This run uses the ASAP7 PDK with modified .lib files. The gates' delay, capacitance and power values were changed, so the results differ from those of the original ASAP7. The other PDK files (.lef, .gds, wire RC) are unchanged.

File: src/rtl/fpcvt_int_xfer_pkg.sv
// rtl/fpcvt_int_xfer_pkg.sv - shared types and sizing for the FP-to-int result return stage
//
// Purpose : constants, queue entry type and pointer-width helper used by
//           fpcvt_int_xfer and fpcvt_xfer_fifo.
// Contents: LAT   - cycles from issue to result (in enabled cycles)
//           DEPTH - result queue entries (power of two, >= LAT)
//           TAGW  - destination tag width
//           PW    - queue pointer width (one extra wrap bit)
//           entry_t {data, alt, tag}

package fpcvt_int_xfer_pkg;

  localparam int LAT   = 2;
  localparam int DEPTH = 4;
  localparam int TAGW  = 9;

  // Pointers carry one bit beyond the index so full and empty are distinguishable.
  function automatic int ptr_w(input int depth);
    return $clog2(depth) + 1;
  endfunction

  localparam int PW = ptr_w(DEPTH);

  typedef struct packed {
    logic [63:0]     data;
    logic            alt;
    logic [TAGW-1:0] tag;
  } entry_t;

endpackage

File: src/rtl/fpcvt_int_xfer_fifo.sv
// rtl/fpcvt_int_xfer_fifo.sv - result queue between conversion capture and integer writeback
//
// Purpose : DEPTH-entry FIFO of entry_t with wrap-bit pointers.
// Ports   : i_clk, i_rst      - clock, async active-high reset
//           i_wr_en, i_wr_entry - capture request and entry
//           i_rd_en          - pop request (ignored when empty)
//           o_head           - entry at read pointer
//           o_empty, o_full  - queue status
//           o_count          - occupied entries

module fpcvt_xfer_fifo
  import fpcvt_int_xfer_pkg::*;
(
  input  logic          i_clk,
  input  logic          i_rst,
  input  logic          i_wr_en,
  input  entry_t        i_wr_entry,
  input  logic          i_rd_en,
  output entry_t        o_head,
  output logic          o_empty,
  output logic          o_full,
  output logic [PW-1:0] o_count
);

  localparam int AW = PW - 1;

  entry_t        r_mem [DEPTH];
  logic [PW-1:0] r_wr_ptr;
  logic [PW-1:0] r_rd_ptr;
  logic          w_do_rd;
  logic          w_do_wr;

  assign o_empty = (r_wr_ptr == r_rd_ptr);
  assign o_full  = (r_wr_ptr[AW] != r_rd_ptr[AW]) &&
                   (r_wr_ptr[AW-1:0] == r_rd_ptr[AW-1:0]);
  assign o_count = r_wr_ptr - r_rd_ptr;
  assign o_head  = r_mem[r_rd_ptr[AW-1:0]];

  // A write into a full queue is still legal when the head leaves the same
  // cycle: the freed slot is the one being written.
  assign w_do_rd = i_rd_en && !o_empty;
  assign w_do_wr = i_wr_en && (!o_full || w_do_rd);

  always_ff @(posedge i_clk or posedge i_rst) begin
    if (i_rst) begin
      r_wr_ptr <= '0;
      r_rd_ptr <= '0;
      for (int i = 0; i < DEPTH; i++) begin
        r_mem[i] <= '0;
      end
    end else begin
      if (w_do_wr) begin
        r_mem[r_wr_ptr[AW-1:0]] <= i_wr_entry;
        r_wr_ptr                <= r_wr_ptr + 1'b1;
      end
      if (w_do_rd) begin
        r_rd_ptr <= r_rd_ptr + 1'b1;
      end
    end
  end

endmodule

File: src/rtl/fpcvt_int_xfer.sv
// rtl/fpcvt_int_xfer.sv - return stage re-tagging FP-to-int results for integer writeback
//
// Purpose : tracks issued conversions through a LAT-stage {valid, tag} pipe,
//           captures the lane result when it emerges, queues it and presents
//           it to writeback with valid/ready. Issue is credit-gated so the
//           queue never overflows under back-pressure.
// Option  : define FPCVT_XFER_BYPASS_EN to present a capture into an empty
//           queue combinationally when writeback is ready (saves one cycle).
// Ports   : i_clk, i_rst        - clock, async active-high reset
//           i_cvt_issue, i_cvt_tag, i_cvt_clken - issue side of the FP lane
//           i_cvt_res, i_cvt_alt - lane result, LAT enabled cycles after issue
//           o_issue_ok          - a new conversion may issue this cycle
//           o_wb_valid, i_wb_ready, o_wb_data, o_wb_tag, o_wb_alt - writeback
//           o_err_ovf           - sticky protocol error (bad issue or dropped result)

module fpcvt_int_xfer
  import fpcvt_int_xfer_pkg::*;
(
  input  logic            i_clk,
  input  logic            i_rst,
  input  logic            i_cvt_issue,
  input  logic [TAGW-1:0] i_cvt_tag,
  input  logic            i_cvt_clken,
  input  logic [63:0]     i_cvt_res,
  input  logic            i_cvt_alt,
  output logic            o_issue_ok,
  output logic            o_wb_valid,
  input  logic            i_wb_ready,
  output logic [63:0]     o_wb_data,
  output logic [TAGW-1:0] o_wb_tag,
  output logic            o_wb_alt,
  output logic            o_err_ovf
);

  localparam logic [PW:0] DEPTH_W = (PW+1)'(DEPTH);

  logic [LAT-1:0]  r_pipe_vld;
  logic [TAGW-1:0] r_pipe_tag [LAT];
  logic            r_err_ovf;

  logic            w_capture;
  logic            w_bypass;
  logic            w_wr_en;
  logic            w_pop;
  logic            w_drop;
  logic            w_empty;
  logic            w_full;
  logic [PW-1:0]   w_count;
  logic [PW:0]     w_credit_used;
  entry_t          w_cap_entry;
  entry_t          w_head;

  // Latency pipe: frozen whenever the conversion unit is clock-gated, so an
  // issue presented while gated never enters it.
  always_ff @(posedge i_clk or posedge i_rst) begin
    if (i_rst) begin
      r_pipe_vld <= '0;
      for (int i = 0; i < LAT; i++) begin
        r_pipe_tag[i] <= '0;
      end
    end else if (i_cvt_clken) begin
      r_pipe_vld    <= {r_pipe_vld[LAT-2:0], i_cvt_issue};
      r_pipe_tag[0] <= i_cvt_tag;
      for (int i = 1; i < LAT; i++) begin
        r_pipe_tag[i] <= r_pipe_tag[i-1];
      end
    end
  end

  assign w_capture   = i_cvt_clken && r_pipe_vld[LAT-1];
  assign w_cap_entry = '{data: i_cvt_res, alt: i_cvt_alt, tag: r_pipe_tag[LAT-1]};

  // Credits count queued entries plus everything still in the pipe; a pop in
  // the current cycle is deliberately not credited to keep this registered-only.
  always_comb begin
    w_credit_used = {1'b0, w_count};
    for (int i = 0; i < LAT; i++) begin
      w_credit_used = w_credit_used + {{PW{1'b0}}, r_pipe_vld[i]};
    end
  end

  assign o_issue_ok = (w_credit_used < DEPTH_W);

`ifdef FPCVT_XFER_BYPASS_EN
  assign w_bypass = w_capture && w_empty && i_wb_ready;
`else
  assign w_bypass = 1'b0;
`endif

  assign w_wr_en = w_capture && !w_bypass;
  assign w_pop   = !w_empty && i_wb_ready;
  assign w_drop  = w_wr_en && w_full && !w_pop;

  fpcvt_xfer_fifo u_fifo (
    .i_clk      (i_clk),
    .i_rst      (i_rst),
    .i_wr_en    (w_wr_en),
    .i_wr_entry (w_cap_entry),
    .i_rd_en    (i_wb_ready),
    .o_head     (w_head),
    .o_empty    (w_empty),
    .o_full     (w_full),
    .o_count    (w_count)
  );

  assign o_wb_valid = !w_empty || w_bypass;
  assign o_wb_data  = w_bypass ? w_cap_entry.data : w_head.data;
  assign o_wb_tag   = w_bypass ? w_cap_entry.tag  : w_head.tag;
  assign o_wb_alt   = w_bypass ? w_cap_entry.alt  : w_head.alt;

  always_ff @(posedge i_clk or posedge i_rst) begin
    if (i_rst) begin
      r_err_ovf <= 1'b0;
    end else if ((i_cvt_issue && (!o_issue_ok || !i_cvt_clken)) || w_drop) begin
      r_err_ovf <= 1'b1;
    end
  end

  assign o_err_ovf = r_err_ovf;

endmodule
File: config.mk
export PLATFORM = asap7
export DESIGN_NAME = fpcvt_int_xfer
export DESIGN_NICKNAME = d
export VERILOG_FILES = /design/src/rtl/fpcvt_int_xfer_pkg.sv /design/src/rtl/fpcvt_int_xfer_fifo.sv /design/src/rtl/fpcvt_int_xfer.sv
export SDC_FILE = /design/constraint.sdc
export NUM_CORES = 1
export LEC_CHECK = 0
export BUFFER_PORTS_ARGS = -buffer_cell BUFx2_ASAP7_75t_R
export CAP_MARGIN = 20
export CORE_MARGIN = 3
export CORE_UTILIZATION = 34
export CORNER = TC
export DETAILED_ROUTE_END_ITERATION = 8
export GPL_TIMING_DRIVEN = 0
export HOLD_SLACK_MARGIN = 5.0
export SKIP_CTS_REPAIR_TIMING = 1
export SYNTH_ARGS = -nofsm -noshare
export SYNTH_HDL_FRONTEND = slang
export SYNTH_SLANG_ARGS = --single-unit
export TC_NLDM_LIB_FILES = /design/modified/asap7sc7p5t_AO_RVT_TT_nldm_211120.lib /design/modified/asap7sc7p5t_INVBUF_RVT_TT_nldm_220122.lib /design/modified/asap7sc7p5t_OA_RVT_TT_nldm_211120.lib /design/modified/asap7sc7p5t_SIMPLE_RVT_TT_nldm_211120.lib /design/modified/asap7sc7p5t_SEQ_RVT_TT_nldm_220123.lib
File: constraint.sdc
# times in ps, capacitances in fF
create_clock -name i_clk -period 1735 [get_ports i_clk]
set_input_delay 260.25 -clock i_clk [delete_from_list [all_inputs] [get_ports i_clk]]
set_output_delay 260.25 -clock i_clk [all_outputs]
set_load 5 [all_outputs]
File: asap7_excerpts/config.mk
# Excerpt of asap7/config.mk
# A value set with ?= is a default, which the design's own settings replace.
export DONT_USE_CELLS          = *x1p*_ASAP7* *xp*_ASAP7*
export DONT_USE_CELLS          += SDF* ICG*
export IO_PLACER_H             ?= M4
export IO_PLACER_V             ?= M5
export PLACE_DENSITY ?= 0.60
export MIN_ROUTING_LAYER       ?= M2
export MIN_CLK_ROUTING_LAYER   ?= M4
export MAX_ROUTING_LAYER       ?= M7
File: asap7_excerpts/tech.lef
# Excerpt of asap7/lef/asap7_tech_1x_201209.lef
LAYER M1
  TYPE ROUTING ;
  DIRECTION VERTICAL ;
  PITCH 0.036 ;
  WIDTH 0.018 ;
END M1
LAYER M2
  TYPE ROUTING ;
  DIRECTION HORIZONTAL ;
  WIDTH 0.018 ;
  PITCH 0.045 0.036 ;
END M2
LAYER M3
  TYPE ROUTING ;
  DIRECTION VERTICAL ;
  PITCH 0.036 ;
  WIDTH 0.018 ;
END M3
LAYER M4
  TYPE ROUTING ;
  DIRECTION HORIZONTAL ;
  PITCH 0.048 ;
  WIDTH 0.024 ;
END M4
LAYER M5
  TYPE ROUTING ;
  DIRECTION VERTICAL ;
  PITCH 0.048 ;
  WIDTH 0.024 ;
END M5
LAYER M6
  TYPE ROUTING ;
  DIRECTION HORIZONTAL ;
  PITCH 0.064 ;
  WIDTH 0.032 ;
END M6
LAYER M7
  TYPE ROUTING ;
  DIRECTION VERTICAL ;
  PITCH 0.064 ;
  WIDTH 0.032 ;
  TYPE ROUTING ;
  DIRECTION VERTICAL ;
END M7
# Excerpt of asap7/lef/asap7sc7p5t_28_R_1x_220121a.lef
SITE asap7sc7p5t
  CLASS CORE ;
  SIZE 0.054 BY 0.270 ;
END asap7sc7p5t
File: asap7_excerpts/setRC.tcl
# Excerpt of asap7/setRC.tcl
# kohm/um and fF/um, for estimates until the routed wires are extracted.
set_layer_rc -layer M2 -resistance 4.62311E-02 -capacitance 1.84542E-01
set_layer_rc -layer M3 -resistance 3.63251E-02 -capacitance 1.53955E-01
set_layer_rc -layer M4 -resistance 2.03083E-02 -capacitance 1.89434E-01
set_layer_rc -layer M5 -resistance 1.93005E-02 -capacitance 1.71593E-01
set_layer_rc -layer M6 -resistance 1.18619E-02 -capacitance 1.76146E-01
set_layer_rc -layer M7 -resistance 1.25311E-02 -capacitance 1.47030E-01
set_wire_rc -signal -resistance 3.23151E-02 -capacitance 1.73323E-01
set_wire_rc -clock -resistance 5.13971E-02 -capacitance 1.44549E-01
File: asap7_excerpts/modified/cells.lib
/* Modified .lib (not the original ASAP7 values) */
/* An excerpt, not the whole library; the values are the modified ones that the flow read. Cells:
   for some kinds of gate, the type with the most total area after synthesis of the first run. It
   also covers part of the worst setup path after layout of the first run. Some of that path's arcs
   have their delay table, with only the index points near the path's slews and loads. Where several
   tables fit an arc's edges, the slowest sets its delay; tables that set no delay on this path are
   left out. Further tables are examples, with their first few index points only. All files have the
   units and conditions of the first. Everything else is left out. */
/* /design/modified/asap7sc7p5t_AO_RVT_TT_nldm_211120.lib (modified) */
library (asap7sc7p5t_AO_RVT_TT_nldm_211120) {
  delay_model : table_lookup;
  capacitive_load_unit (1,ff);
  leakage_power_unit : "1pW";
  time_unit : "1ps";
  voltage_unit : "1V";
  input_threshold_pct_fall : 50;
  input_threshold_pct_rise : 50;
  nom_voltage : 0.7;
  output_threshold_pct_fall : 50;
  output_threshold_pct_rise : 50;
  slew_lower_threshold_pct_fall : 10;
  slew_lower_threshold_pct_rise : 10;
  slew_upper_threshold_pct_fall : 90;
  slew_upper_threshold_pct_rise : 90;
  lu_table_template (delay_template_7x7_x1) {
    variable_1 : input_net_transition;
    variable_2 : total_output_net_capacitance;
  }
  cell (AO21x1_ASAP7_75t_R) {
    area : 0.08748;
    leakage_power () {
      value : 127.4;
    }
    pin (Y) {
      direction : output;
      function : "(A1 * A2) + (B)";
      timing () {
        related_pin : "A1";
        timing_sense : positive_unate;
        timing_type : combinational;
        cell_rise (delay_template_7x7_x1) {
          index_1 ("5, 10");
          index_2 ("0.72, 1.44");
          values ( \
            "20.0259, 23.9565", \
            "21.3566, 25.2852" \
          );
        }
      }
    }
    pin (A1) {
      direction : input;
      capacitance : 0.478181;
    }
    pin (A2) {
      direction : input;
      capacitance : 0.490217;
    }
    pin (B) {
      direction : input;
      capacitance : 0.490834;
    }
  }
}
/* /design/modified/asap7sc7p5t_INVBUF_RVT_TT_nldm_220122.lib (modified) */
library (asap7sc7p5t_INVBUF_RVT_TT_nldm_211120) {
  lu_table_template (delay_template_7x7_x1) {
    variable_1 : input_net_transition;
    variable_2 : total_output_net_capacitance;
  }
  cell (BUFx2_ASAP7_75t_R) {
    area : 0.0729;
    leakage_power () {
      value : 98.2267;
    }
    pin (Y) {
      direction : output;
      function : "A";
      timing () {
        related_pin : "A";
        timing_sense : positive_unate;
        timing_type : combinational;
        cell_fall (delay_template_7x7_x1) {
          index_1 ("20, 40, 80");
          index_2 ("2.88, 5.76, 11.52");
          values ( \
            "33.7921, 40.3395, 52.6632", \
            "42.1112, 48.7692, 61.0135", \
            "53.6063, 60.607, 72.9835" \
          );
        }
      }
    }
    pin (A) {
      direction : input;
      capacitance : 0.550307;
    }
  }
  cell (INVx1_ASAP7_75t_R) {
    area : 0.04374;
    leakage_power () {
      value : 47.0661;
    }
    pin (Y) {
      direction : output;
      function : "!A";
      timing () {
        related_pin : "A";
        timing_sense : negative_unate;
        timing_type : combinational;
        cell_rise (delay_template_7x7_x1) {
          index_1 ("20, 40, 80, 160");
          index_2 ("5.76, 11.52");
          values ( \
            "49.0108, 83.1131", \
            "60.3425, 94.3946", \
            "82.0226, 117.709", \
            "112.904, 160.211" \
          );
        }
      }
    }
    pin (A) {
      direction : input;
      capacitance : 0.644725;
    }
  }
}
/* /design/modified/asap7sc7p5t_OA_RVT_TT_nldm_211120.lib (modified) */
library (asap7sc7p5t_OA_RVT_TT_nldm_211120) {
  lu_table_template (delay_template_7x7_x1) {
    variable_1 : input_net_transition;
    variable_2 : total_output_net_capacitance;
  }
  power_lut_template (power_template_7x7_x1) {
    variable_1 : input_transition_time;
    variable_2 : total_output_net_capacitance;
  }
  cell (OA21x2_ASAP7_75t_R) {
    area : 0.10206;
    leakage_power () {
      value : 104.915;
    }
    pin (Y) {
      direction : output;
      function : "(A1 * B) + (A2 * B)";
      internal_power () {
        related_pin : "B";
        when : "(!A1 * A2)";
        rise_power (power_template_7x7_x1) {
          index_1 ("5, 10");
          index_2 ("1.44, 2.88");
          values ( \
            "0.180214, 0.188922", \
            "0.176372, 0.184818" \
          );
        }
      }
    }
    pin (A1) {
      direction : input;
      capacitance : 0.593512;
    }
    pin (A2) {
      direction : input;
      capacitance : 0.625833;
    }
    pin (B) {
      direction : input;
      capacitance : 0.61274;
    }
  }
  cell (OAI21x1_ASAP7_75t_R) {
    area : 0.11664;
    pin (Y) {
      direction : output;
      function : "(!A1 * !A2) + (!B)";
      timing () {
        related_pin : "B";
        timing_sense : negative_unate;
        timing_type : combinational;
        when : "(!A1 * A2)";
        cell_rise (delay_template_7x7_x1) {
          index_1 ("10, 20");
          index_2 ("1.44, 2.88, 5.76");
          values ( \
            "12.362, 16.2692, 24.0878", \
            "16.4505, 21.2903, 29.1313" \
          );
        }
      }
    }
    pin (A1) {
      direction : input;
      capacitance : 1.19027;
    }
    pin (A2) {
      direction : input;
      capacitance : 1.01917;
    }
    pin (B) {
      direction : input;
      capacitance : 1.33824;
    }
  }
}
/* /design/modified/asap7sc7p5t_SIMPLE_RVT_TT_nldm_211120.lib (modified) */
library (asap7sc7p5t_SIMPLE_RVT_TT_nldm_211120) {
  lu_table_template (delay_template_7x7_x1) {
    variable_1 : input_net_transition;
    variable_2 : total_output_net_capacitance;
  }
  power_lut_template (power_template_7x7_x1) {
    variable_1 : input_transition_time;
    variable_2 : total_output_net_capacitance;
  }
  cell (AND4x1_ASAP7_75t_R) {
    area : 0.10206;
    leakage_power () {
      value : 84.7576;
    }
    pin (Y) {
      direction : output;
      function : "(A * B * C * D)";
      timing () {
        related_pin : "A";
        timing_sense : positive_unate;
        timing_type : combinational;
        cell_rise (delay_template_7x7_x1) {
          index_1 ("5, 10, 20");
          index_2 ("0.72, 1.44");
          values ( \
            "34.0769, 39.4144", \
            "35.5374, 40.9206", \
            "38.9187, 44.2505" \
          );
        }
      }
    }
    pin (A) {
      direction : input;
      capacitance : 0.600566;
    }
    pin (B) {
      direction : input;
      capacitance : 0.558046;
    }
    pin (C) {
      direction : input;
      capacitance : 0.554797;
    }
    pin (D) {
      direction : input;
      capacitance : 0.573457;
    }
  }
  cell (FAx1_ASAP7_75t_R) {
    area : 0.20412;
    leakage_power () {
      value : 165.507;
    }
    pin (CON) {
      direction : output;
      function : "(!A * !B) + (!A * !CI) + (!B * !CI)";
      timing () {
        related_pin : "A";
        timing_sense : negative_unate;
        timing_type : combinational;
        when : "(B * !CI)";
        cell_rise (delay_template_7x7_x1) {
          index_1 ("20, 40");
          index_2 ("0.72, 1.44, 2.88");
          values ( \
            "28.2534, 35.0346, 48.4487", \
            "34.3561, 41.4079, 54.8932" \
          );
        }
      }
    }
    pin (SN) {
      direction : output;
      function : "(A * B * !CI) + (A * !B * CI) + (!A * B * CI) + (!A * !B * !CI)";
    }
    pin (A) {
      direction : input;
      capacitance : 1.79042;
    }
    pin (B) {
      direction : input;
      capacitance : 1.95678;
    }
    pin (CI) {
      direction : input;
      capacitance : 1.46457;
    }
  }
  cell (NAND2x1_ASAP7_75t_R) {
    area : 0.08748;
    leakage_power () {
      value : 64.7772;
    }
    pin (Y) {
      direction : output;
      function : "(!A) + (!B)";
      timing () {
        related_pin : "B";
        timing_sense : negative_unate;
        timing_type : combinational;
        cell_fall (delay_template_7x7_x1) {
          index_1 ("40, 80");
          index_2 ("0.72, 1.44, 2.88");
          values ( \
            "18.9684, 24.8418, 34.0556", \
            "23.4922, 31.4402, 44.13" \
          );
        }
      }
    }
    pin (A) {
      direction : input;
      capacitance : 0.841656;
    }
    pin (B) {
      direction : input;
      capacitance : 0.841781;
    }
  }
  cell (NOR2x1_ASAP7_75t_R) {
    area : 0.08748;
    leakage_power () {
      value : 79.6009;
    }
    pin (Y) {
      direction : output;
      function : "(!A * !B)";
      timing () {
        related_pin : "A";
        timing_sense : negative_unate;
        timing_type : combinational;
        cell_rise (delay_template_7x7_x1) {
          index_1 ("5, 10");
          index_2 ("0.72, 1.44");
          values ( \
            "11.6802, 15.211", \
            "13.5724, 17.1312" \
          );
        }
      }
    }
    pin (A) {
      direction : input;
      capacitance : 1.04141;
    }
    pin (B) {
      direction : input;
      capacitance : 1.05787;
    }
  }
  cell (OR4x1_ASAP7_75t_R) {
    area : 0.10206;
    leakage_power () {
      value : 75.5029;
    }
    pin (Y) {
      direction : output;
      function : "(A) + (B) + (C) + (D)";
      timing () {
        related_pin : "A";
        timing_sense : positive_unate;
        timing_type : combinational;
        cell_rise (delay_template_7x7_x1) {
          index_1 ("5, 10");
          index_2 ("0.72, 1.44, 2.88");
          values ( \
            "15.6559, 19.2122, 25.9668", \
            "17.622, 21.1614, 27.9224" \
          );
        }
      }
      internal_power () {
        related_pin : "D";
        rise_power (power_template_7x7_x1) {
          index_1 ("5, 10");
          index_2 ("0.72, 1.44, 2.88");
          values ( \
            "0.109663, 0.114174, 0.118104", \
            "0.106157, 0.110454, 0.114578" \
          );
        }
      }
    }
    pin (A) {
      direction : input;
      capacitance : 0.560404;
    }
    pin (B) {
      direction : input;
      capacitance : 0.518744;
    }
    pin (C) {
      direction : input;
      capacitance : 0.51491;
    }
    pin (D) {
      direction : input;
      capacitance : 0.533198;
    }
  }
  cell (TIEHIx1_ASAP7_75t_R) {
    area : 0.04374;
    leakage_power () {
      value : 0.859296;
    }
    pin (H) {
      direction : output;
      function : "1";
    }
  }
  cell (XNOR2x2_ASAP7_75t_R) {
    area : 0.16038;
    leakage_power () {
      value : 160.845;
    }
    pin (Y) {
      direction : output;
      function : "(A * B) + (!A * !B)";
      timing () {
        related_pin : "A";
        timing_sense : negative_unate;
        timing_type : combinational;
        when : "!B";
        cell_fall (delay_template_7x7_x1) {
          index_1 ("20, 40, 80");
          index_2 ("1.44, 2.88");
          values ( \
            "52.7987, 57.7522", \
            "59.1844, 64.1445", \
            "68.1235, 73.0648" \
          );
        }
      }
    }
    pin (A) {
      direction : input;
      capacitance : 0.933749;
    }
    pin (B) {
      direction : input;
      capacitance : 0.902734;
    }
  }
}
/* /design/modified/asap7sc7p5t_SEQ_RVT_TT_nldm_220123.lib (modified) */
library (asap7sc7p5t_SEQ_RVT_TT_nldm_220123) {
  lu_table_template (delay_template_7x7) {
    variable_1 : input_net_transition;
    variable_2 : total_output_net_capacitance;
  }
  power_lut_template (passive_power_template_7x1) {
    variable_1 : input_transition_time;
  }
  cell (DFFASRHQNx1_ASAP7_75t_R) {
    area : 0.37908;
    leakage_power () {
      value : 256.814;
    }
    pin (QN) {
      direction : output;
      function : "IQN";
      timing () {
        related_pin : "CLK";
        timing_sense : non_unate;
        timing_type : rising_edge;
        cell_fall (delay_template_7x7) {
          index_1 ("10, 20, 40");
          index_2 ("2.88, 5.76");
          values ( \
            "65.4981, 78.2558", \
            "68.6909, 81.4508", \
            "74.0752, 86.8389" \
          );
        }
      }
    }
    pin (CLK) {
      direction : input;
      capacitance : 0.361061;
      internal_power () {
        when : "(!D * !RESETN * !SETN * !QN)";
        rise_power (passive_power_template_7x1) {
          index_1 ("5, 10");
          values ( \
            "0.253663, 0.250903" \
          );
        }
      }
    }
    pin (D) {
      direction : input;
      capacitance : 0.43811;
    }
    pin (RESETN) {
      direction : input;
      capacitance : 0.577036;
    }
    pin (SETN) {
      direction : input;
      capacitance : 0.841971;
    }
    ff (IQN,IQNN) {
      clear : "!SETN";
      clocked_on : "CLK";
      next_state : "!D";
      preset : "!RESETN";
    }
  }
}
Results with the modified .lib:
* Use of the excerpt's cells after synthesis of the first run *
instances and area
  cell type         count  area (um^2)
  DFFASRHQNx1       323    122.443
  OA21x2            299    30.516
  OR4x1             279    28.475
  AO21x1            149    13.035
  INVx1             296    12.947
  BUFx2             129    9.404
  NAND2x1           99     8.661
  NOR2x1            76     6.648
  AND4x1            19     1.939
  XNOR2x2           8      1.283
  FAx1              1      0.204
  OAI21x1           1      0.117
  TIEHIx1           1      0.044
  other types (15)  168    20.266
  total             1848   255.981

* Slew, load and delay along the final worst setup path of the first run *
Extracted parasitics: loads include the wires, and delays are computed at the effective capacitance, not at the whole load.

launch
  path kind = reg-to-output
  clock arrival at the launching flip-flop = 117.0 ps

arc by arc
  cell type    arc        edges         input wire delay (ps)  input transition (ps)  load (fF)  cell delay (ps)
  DFFASRHQNx1  CLK -> QN  rise -> fall  0.0                    19.3                   5.35       79.1
  INVx1        A -> Y     fall -> rise  0.7                    53.3                   6.30       69.8
  BUFx2        A -> Y     rise -> rise  1.2                    99.7                   8.89       66.2
  BUFx2        A -> Y     rise -> rise  0.8                    58.5                   9.04       58.5
  NAND2x1      B -> Y     rise -> fall  1.4                    58.4                   2.00       32.0
  FAx1         A -> CON   fall -> rise  0.2                    39.4                   1.05       37.4
  XNOR2x2      A -> Y     rise -> fall  0.1                    54.3                   1.44       62.3
  OAI21x1      B -> Y     fall -> rise  0.1                    16.7                   2.76       19.1
  INVx1        A -> Y     rise -> fall  0.4                    52.0                   0.78       22.4
  BUFx2        A -> Y     fall -> fall  0.1                    24.8                   5.44       41.0

at the end point
  arrival time = 611.1 ps
  required time = 1474.8 ps
  setup slack = 863.6 ps

Results with the modified .lib:
==> run metrics, run 1 <==
R2R depth=8; Port Buffers=155; Die Wd=approximately 33 um; number of global-route vias before repair=17680; Slew @ Worst Pin=130.1 ps; Synth top area share=0.4783; clock skew=12.15 ps; Worst R2R Setup Slack=1261 ps; gpl congestion=0.5645; Mapped Cells=1848; period utilization=0.5022; CP max stage cell=DFFASRHQNx1; WS Path Type=flip-flop to primary output; Overflow after GRT=0; ant diodes=0; Synth cell types=28; final setup fails=0; cell taking the most area after synthesis=DFFASRHQNx1; largest net degree at the start of global routing=47; Root Driver=BUFx8; clock-pin slew on the worst setup and hold paths=19 ps; Die Height=33.44 um; FF-to-FF End=o_err_ovf; Layout Cells excl Fill=2618; top cells by area, synth=DFFASRHQNx1 48%, OA21x2 12%, OR4x1 11%; r2r startpoint=u_fifo.r_rd_ptr[0]; DR DRC count=0; M4 wire len=approximately 1000 um; Worst setup SP type=flip-flop; CP endpoint kind=primary output; DR WL M3=around 3600 um; HPWL Detailed=between 5000 and 6000 um; initial core utilization=0.3463; GRT Resource Usage Total=0.08039; worst hold path type=flip-flop to flip-flop; Max FO, Critical Path=10; Final Util=0.4050; 1st-pass router iterations=4; CTS buffer count=19; Hold Path Sink=u_fifo.r_mem[151]; min Tclk post-route=871.4 ps; Synth-to-Final Area Change=16.96%; Seq cells post-synth=between 300 and 400; crit path cell chain=INVx1, BUFx2, BUFx2, NAND2x1, FAx1, XNOR2x2, OAI21x1, INVx1, BUFx2; Die Footprint=0.001118 sq mm; Slew Limit Fails=0; Yosys Warn Count=1; nets=2434; Crit path max-delay family=buffers and inverters; RSZ-0062 raised after global routing=false; CTS max path bufs=3; top-level I/O count=156; CTS H-tree lvls=1; Max VDD drop=1719 uV; status=completed; worst hold start=u_fifo.r_mem[151]; DRT M2 WL=2890 um; crit-path most repeated cell=BUFx2; ys flop type=DFFASRHQNx1; clock sink count=323; Vias per Instance=7.665; leakage power=0.1639 uW; WP data arrival=~600 ps; Core ar.=739.2 sq um; share of cells above drive strength 1=0.3266; placed insts=2584; syn_area_per_cell=0.1385 sq um; first-pass GRT wire length=11190 um; Final ANT Viol Nets=0; DR vias=between 20000 and 25000; Clock Latency Late Sink=120 ps; Final Hold Fails=0; mean routed wirelength per cell=about 3 um; Cell Rows=100; Slew Limit Headroom=0.5934; Iter 0 DRT Violations=497; PD cells=4653 mW/mm^2; hold path cells=1; CP peak stage delay=79 ps; Bufs and invs on worst path=5; sequential fraction of the synthesis area=0.4783; TritonCTS clock tree=built; Worst EP required=1475 ps; max cap viols=0; FFs w/ async S/R, synth=1.000; mapped cell area=256.0 sq um; final WL=roughly 7800 um; Fmax achieved=1148 MHz
## sequential cells by signal (all words and copies together), names as in the netlist
| name | flops |
|---|---|
| o_err_ovf | 1 |
| r_pipe_tag | 18 |
| r_pipe_vld | 2 |
| u_fifo.r_mem | 296 |
| u_fifo.r_rd_ptr | 3 |
| u_fifo.r_wr_ptr | 3 |
## final cells by class
class	instances	area [sq um]
clock buffers	29	7.363
flip-flops and latches	323	122.4
fillers	3790	439.8
inverters	297	13.05
tie cells	323	14.13
repair buffers	163	14.10
multi-input cells	1043	103.8
plain buffers	184	16.66
well taps	251	7.319
clock inverters	5	0.4957
## worst max-delay path by stage
stage | startpoint | endpoint | slack [ps] | cells after the start
2_1_floorplan | i_rst | o_err_ovf | 413 | 1
4_1_cts | u_fifo.r_rd_ptr[0] | o_issue_ok | 863 | 9
5_1_grt | u_fifo.r_rd_ptr[0] | o_issue_ok | 843 | 9
6_report | u_fifo.r_rd_ptr[0] | o_issue_ok | 864 | 9
3_3_place_gp | i_rst | u_fifo.r_mem[136] | -19 | 2
3_5_place_dp | u_fifo.r_rd_ptr[0] | o_issue_ok | 991 | 9
## metal layers
metal | vias up | GRT usage | part of all wire
M1 | 6986 | - | -
M2 | 11440 | 0.1896 | 0.37
M3 | 1488 | 0.1568 | 0.46
M4 | 148 | 0.02797 | 0.13
M5 | 4 | 0.01842 | 0.037
M6 | 2 | 0 | 0
M7 | - | 0 | 0
## kinds of logic after synthesis
group	count (synthesis)	share of synthesized area
buffers and inverters	481	0.1159
AOI/OAI and AO/OA	543	0.2135
adders and majority gates	2	0.001310
DFF	323	0.4783
and+or+nand+nor	487	0.1837
xor gates and xnor gates	11	0.007006
other	1	0.0001709
## power by group
part           switching (uW)  leakage, uW  internal [uW]
Sequential               55.7       0.0541            363
Combinational             431        0.101            389
Clock                    73.2      0.00872           80.9
Total                     560        0.164            832
## stage by stage
step | setup WS [ps] | hold WS (ps) | area (sq um) | setup TNS (ps) | total power, uW
2_1_floorplan | 412.5 | 54.83 | 270.1 | 0 | 1077
3_3_place_gp | -18.98 | 56.43 | 288.7 | -1629 | 1248
3_5_place_dp | 990.8 | 57.16 | 291.5 | 0 | 1246
4_1_cts | 862.7 | 56.74 | 299.4 | 0 | 1399
5_1_grt | 843.2 | 58.85 | 299.4 | 0 | 1443
6_report | 863.6 | 56.35 | 299.4 | 0 | 1393
## synthesized netlist by cell type, drive strengths merged (3+ instances only)
cell type,instances
OR4,279
NAND2,99
OA21,299
OA211,74
AND4,22
AO21,149
XOR2,3
XNOR2,8
AND3,4
BUF,184
AND2,3
INV,297
NOR2,76
DFFASRHQN,323
AOI21,19
OR3,3
## layout by cell type (no fill, tap or decap), types with 4 or more instances in the layout
cell type,instances
TIEHIx1,323
BUFx2,287
INVx4,5
AO21x1,149
NOR2x1,76
OR4x1,279
AOI21x1,19
BUFx3,25
AND3x1,4
BUFx12f,6
BUFx16f,24
XNOR2x2,8
BUFx6f,24
INVx1,295
OA21x2,299
DFFASRHQNx1,323
AND4x1,19
NAND2x1,99
OA211x2,74
Power figures use the tool's default switching activity.
==> inputs of run 2 (changes only) <==
ABC_AREA = 1   (was not set)
clock period = 905 ps   (was 1735 ps; I/O delays follow)
Results with the modified .lib:
==> run 2 against run 1 <==
Die area grew 4.1%. Critical endpoint unchanged. Setup slack lost 730 ps. Count of clock-buffer cells in the layout grew 1. Critical path type unchanged.
==> run metrics, run 2 <==
status=completed; Iter 0 DRT Violations=308 (-38%); DRT M2 WL=2770 um (-4.2%); cell taking the most area after synthesis=DFFASRHQNx1; PD cells=8793 mW/mm^2 (+89%); Clock Power Share=0.102 (-0.009); DR DRC count=0 (unchanged); R2R depth=11 (+3); Fmax achieved=1297 MHz; initial core utilization=0.3440 (-0.002267); HPWL Detailed=5203 um (-6.7%); Crit path depth=11 (+2); CTS H-tree lvls=1 (unchanged); Most flops, register=u_fifo.r_mem; Clock Latency Late Sink=117 ps (-3 ps); Largest regs=u_fifo.r_mem: 296 flops, r_pipe_tag: 18 flops; DR vias=19040 (-5.1%); WS Path Type=flip-flop to primary output; switching pwr=1178 uW (+110%); ant diodes=0 (unchanged); CP endpoint kind=primary output; first-pass GRT wire length=10540 um (-5.8%); GRT Resource Usage Total=0.07261 (-0.007781); leakage power=0.1609 uW (-1.8%); crit path cell chain=BUFx3, INVx2, BUFx2, BUFx2, NAND2x1, FAx1, AOI21x1, INVx1, AOI21x1, AOI21x1, BUFx2; DR WL M3=3327 um (-7.8%); clock-pin slew on the worst setup and hold paths=21 ps (about the same); Yosys Warn Count=1 (unchanged); max FFs per register=296 (unchanged); worst hold path type=primary input to flip-flop; Port Buffers=155 (unchanged); switching share of total power=0.4311 (+0.02884); RSZ-0062 raised after global routing=false; top-level I/O count=156 (unchanged); Slew Limit Fails=0 (unchanged); largest net degree at the start of global routing=78 (+66%); Synth cell types=24 (-14%); CP max stage cell=FAx1; CTS buffer count=18 (-1); clock sink count=323 (unchanged); Overflow after GRT=0 (unchanged); mapped cell area=268.7 sq um (+4.9%); ys flop type=DFFASRHQNx1; sequential group share of total power=0.299 (about the same); Synth-to-Final Area Change=15.64%; top cells by area, synth=DFFASRHQNx1 46%, AOI21x1 26%, OA21x2 11%; final setup fails=0 (unchanged); Worst setup SP type=flip-flop; Root Driver=BUFx8; WP data arrival=635 ps (+24 ps); Crit path max-delay family=buffers and inverters; Slew Limit Headroom=0.4490 (-0.1445); Post-synth top cells=608 x AOI21x1, 378 x INVx1, 323 x DFFASRHQNx1, 296 x OA21x2, 120 x BUFx2; final WL=7146 um (-8.3%); Core ar.=780.9 sq um (+5.6%); Final Hold Fails=0 (unchanged); CTS max path bufs=3 (unchanged); Cell Rows=103 (+3.0%); share of cells above drive strength 1=0.2754 (-0.05115); mean routed wirelength per cell=2.659 um (-11%); Total Power=2732 uW (+96%); hold path cells=2 (+1); Worst EP required=769 ps (-706 ps); Bufs and invs on worst path=6 (+1); M4 wire len=817 um (-18%); most frequent cells in the layout=608 x AOI21x1, 377 x INVx1, 323 x DFFASRHQNx1, 323 x TIEHIx1, 296 x OA21x2; Combinational Power Share=0.599 (+0.010); syn_area_per_cell=0.1402 sq um (+1.2%); TritonCTS clock tree=built; Vias per Instance=7.087 (-7.5%); sequential fraction of the synthesis area=0.4558 (-0.02256); Internal=1554 uW (+87%); cell with the most instances after synthesis=AOI21x1; gpl congestion=0.5628 (-0.30%); number of global-route vias before repair=17100 (-3.3%); period utilization=0.8518; Die Height=34.11 um (+2.0%); Synth top area share=0.4558 (-0.02256); Seq cells post-synth=323 (unchanged); min Tclk post-route=around 770 ps; Die Wd=34.11 um (+2.0%); Max FO, Critical Path=10 (unchanged); CP peak stage delay=75 ps (-4 ps); max cap viols=0 (unchanged); 1st-pass router iterations=4 (unchanged); clock skew=10.94 ps (-1.210 ps); Final ANT Viol Nets=0 (unchanged); Max VDD drop=2469 uV (+44%); FFs w/ async S/R, synth=1.000 (unchanged); most common cell after layout, fill and taps aside=AOI21x1; Slew @ Worst Pin=176.3 ps (+46.23 ps); hold_ws=46.40 ps (-9.950 ps); Die Footprint=0.001163 sq mm (+4.1%); Mapped Cells=1916 (+3.7%); nets=2497 (+2.6%); setup TNS=0 ps (unchanged)
run 2: final cells by class:
class | count | area [sq um]
sequential | 323 | 122.4
tap | 258 | 7.523
clock buffer | 30 | 7.115
fill | 3880 | 470.2
clock inverter | 2 | 0.1458
tie | 323 | 14.13
timing repair buffer | 159 | 13.05
buffer | 155 | 13.37
multi-input combinational | 1056 | 116.1
inverter | 381 | 16.81
run 2: layer usage:
layer	vias up	global-route usage	share of wire
M7	-	0	0
M3	1071	0.1416	0.47
M2	11020	0.1741	0.39
M4	123	0.02444	0.11
M1	6827	-	-
M6	0	0	0
M5	4	0.01400	0.032
run 2: worst paths after layout:
kind	from	slack (ps)	endpoint
hold reg to reg	r_pipe_tag[2]	65	u_fifo.r_mem[76]
setup reg to reg	u_fifo.r_rd_ptr[0]	387	o_err_ovf
max in group asynchronous	i_rst	699	u_fifo.r_mem[114]
setup / recovery	u_fifo.r_rd_ptr[0]	134	o_issue_ok
min in group asynchronous	i_rst	54	r_pipe_tag[16]
hold / removal	i_cvt_tag[4]	46	r_pipe_tag[13]
run 2: cell families (layout without fill, tap and decap cells):
| family | count (synthesis) | count (layout) | synth area share |
|---|---|---|---|
| xor gates and xnor gates | 10 | 10 | 0.006078 |
| other | 1 | 323 | 0.0001628 |
| buffers and inverters | 536 | 727 | 0.1120 |
| DFF | 323 | 323 | 0.4558 |
| and+or+nand+nor | 119 | 119 | 0.03897 |
| AOI/OAI and AO/OA | 926 | 926 | 0.3863 |
| adders and majority gates | 1 | 1 | 0.0007598 |
run 2: power groups by stage:
stage | sequential, uW | clock, uW | combinational (uW)
final | 817 | 278 | 1640
after global routing | 830 | 293 | 1730
after CTS | 817 | 281 | 1660
after detailed placement | 829 | 0 | 1650
after global placement | 832 | 0 | 1640
after floorplan | 819 | 0 | 1350
run 2: worst reg2reg max path, delay by kind of cell, from the launching register on:
family          cells  stage delay (ps)
simple gates        1               36
flops               1               54
compound gates      4               92
fa+ha+maj           1               75
buf+inv             5              237
run 2: per-stage QoR:
stage | worst slack (ps) | util | cells | cell area (sq um)
after detailed placement | 257.3 | 0.3885 | 2655 | 303.4
after global placement | -15.92 | 0.3862 | 2651 | 301.6
after CTS | 127.9 | 0.3978 | 2687 | 310.7
after floorplan | 244.9 | - | 2238 | 282.8
after global routing | 104.2 | 0.3978 | 2687 | 310.7
final | 134.2 | 0.3978 | 2687 | 310.7
==> inputs of run 3 (changes only) <==
ABC_AREA = not set   (was 1)
Results with the modified .lib:
==> run 3 against run 2 <==
Sequential power decreased by 2%. Cell area is 4.1% lower. Die area is 3.9% lower. Sequential cell count stayed put. Final cell count down 2.8%. Worst hold slack got worse by 3.5 ps. Register-to-register slack better by 41 ps. Largest cell class unchanged. Global-route usage rose by 0.77 points. Routed wire length is 9.1% higher. Count of clock-buffer cells in the layout stayed put. First-iteration DRC count grew 42%. Setup slack improved by 24 ps.
==> run metrics, run 3 (synthesis results as in run 1) <==
crit-path most repeated cell=BUFx2; gpl congestion=0.5704 (+1.4%); CTS buffer count=18 (unchanged); Final Hold Fails=0 (unchanged); Worst EP required=769 ps (about the same); Worst R2R Setup Slack=428 ps (+41 ps); top-level I/O count=156 (unchanged); CP max stage cell=DFFASRHQNx1; Clock Latency Late Sink=115 ps (-2 ps); Bufs and invs on worst path=5 (-1); Synth-to-Final Area Change=16.33%; DP Area=290.5 sq um (-4.2%); Die Height=33.44 um (-2.0%); clock sink count=323 (unchanged); Core ar.=739.2 sq um (-5.3%); Worst setup SP type=flip-flop; clock skew=8.906 ps (-2.029 ps); max FFs per register=296 (unchanged); Root Driver=BUFx8; 1st-pass router iterations=4 (unchanged); Largest regs=u_fifo.r_mem: 296 flops, r_pipe_tag: 18 flops; Most flops, register=u_fifo.r_mem; Crit path max-delay family=buffers and inverters; setup TNS=0 ps (unchanged); period utilization=0.8248 (-0.02700); max cap viols=0 (unchanged); Overflow after GRT=0 (unchanged); initial core utilization=0.3463 (+0.002267); Die Footprint=0.001118 sq mm (-3.9%); DR DRC count=0 (unchanged); nets=2429 (-2.7%); CTS max path bufs=3 (unchanged); final WL=7798 um (+9.1%); number of global-route vias before repair=17740 (+3.8%); WS Path Type=flip-flop to primary output; HPWL Detailed=5581 um (+7.3%); mean routed wirelength per cell=2.985 um (+12%); Die Wd=33.44 um (-2.0%); Fmax achieved=1340 MHz (+3.3%); Port Buffers=155 (unchanged); leakage power=0.1620 uW (+0.69%); TritonCTS clock tree=built; largest net degree at the start of global routing=85 (+9.0%); finished layout cell area=297.8 sq um (-4.1%); Max FO, Critical Path=10 (unchanged); WP data arrival=611 ps (-24 ps); worst hold path type=primary input to asynchronous set/reset pin; share of cells above drive strength 1=0.3249 (+0.04944); Slew Limit Fails=0 (unchanged); first-pass GRT wire length=11170 um (+6.0%); PD cells=8900 mW/mm^2 (+1.2%); Total Power=2650 uW (-3.0%); Cell Rows=100 (-2.9%); clock-pin slew on the worst setup and hold paths=20 ps (about the same); Slew @ Worst Pin=134.2 ps (-42.09 ps); hold_ws=42.94 ps (-3.460 ps); DR vias=20070 (+5.4%); final setup fails=0 (unchanged); most frequent cells in the layout=323 x DFFASRHQNx1, 323 x TIEHIx1, 299 x OA21x2, 295 x INVx1, 287 x BUFx2; Final ANT Viol Nets=0 (unchanged); placed insts=2580 (-2.8%); crit path cell chain=INVx1, BUFx2, BUFx2, NAND2x1, FAx1, XNOR2x2, OAI21x1, INVx1, BUFx2; CP peak stage delay=78 ps (+3 ps); Iter 0 DRT Violations=437 (+42%); status=completed; GRT Resource Usage Total=0.08031 (+0.007703); RSZ-0062 raised after global routing=false; Layout Cells excl Fill=2612 (-2.8%); Vias per Instance=7.682 (+8.4%); CP endpoint kind=primary output; Max VDD drop=3298 uV (+34%); Slew Limit Headroom=0.5805 (+0.1315); min Tclk post-route=746.4 ps (-24.44 ps); CTS H-tree lvls=1 (unchanged); ant diodes=0 (unchanged)
## run 3: final timing paths
| check | cells past startpoint | end | start |
|---|---|---|---|
| max | 9 | o_issue_ok | u_fifo.r_rd_ptr[0] |
| min | 2 | u_fifo.r_mem[96] | i_rst |
| max reg2reg | 8 | o_err_ovf | u_fifo.r_rd_ptr[0] |
| min reg2reg | 1 | u_fifo.r_mem[150] | u_fifo.r_mem[150] |
| max in group asynchronous | 5 | u_fifo.r_mem[71] | i_rst |
| min in group i_clk | 2 | r_pipe_tag[11] | i_cvt_tag[2] |
## run 3: layout make-up
class                      count  area [sq um]
fill                        3835         441.4
buffer                       184         16.66
inverter                     297         13.11
timing repair buffer         159         13.05
tap                          251         7.319
clock buffer                  30         7.100
sequential                   323         122.4
tie                          323         14.13
clock inverter                 2        0.1458
multi-input combinational   1043         103.8
## run 3: per-stage QoR
step / util / setup WS [ps]
2_1_floorplan: - / 244.9
3_3_place_gp: 0.3906 / -19.29
3_5_place_dp: 0.3930 / 284.8
4_1_cts: 0.4028 / 156.3
5_1_grt: 0.4028 / 137.7
6_report: 0.4028 / 158.6
## run 3: metal layers
| layer | wire (um) | track usage |
|---|---|---|
| M2 | 2860 | 0.1872 |
| M3 | 3590 | 0.1567 |
| M4 | 1045 | 0.02975 |
| M5 | 301 | 0.01913 |
| M6 | 0 | 0 |
| M7 | 0 | 0 |
## run 3: power breakdown
part	switching, uW	internal [uW]	total (uW)
clock	132	146	278
combinational	825	745	1570
sequential	108	695	803
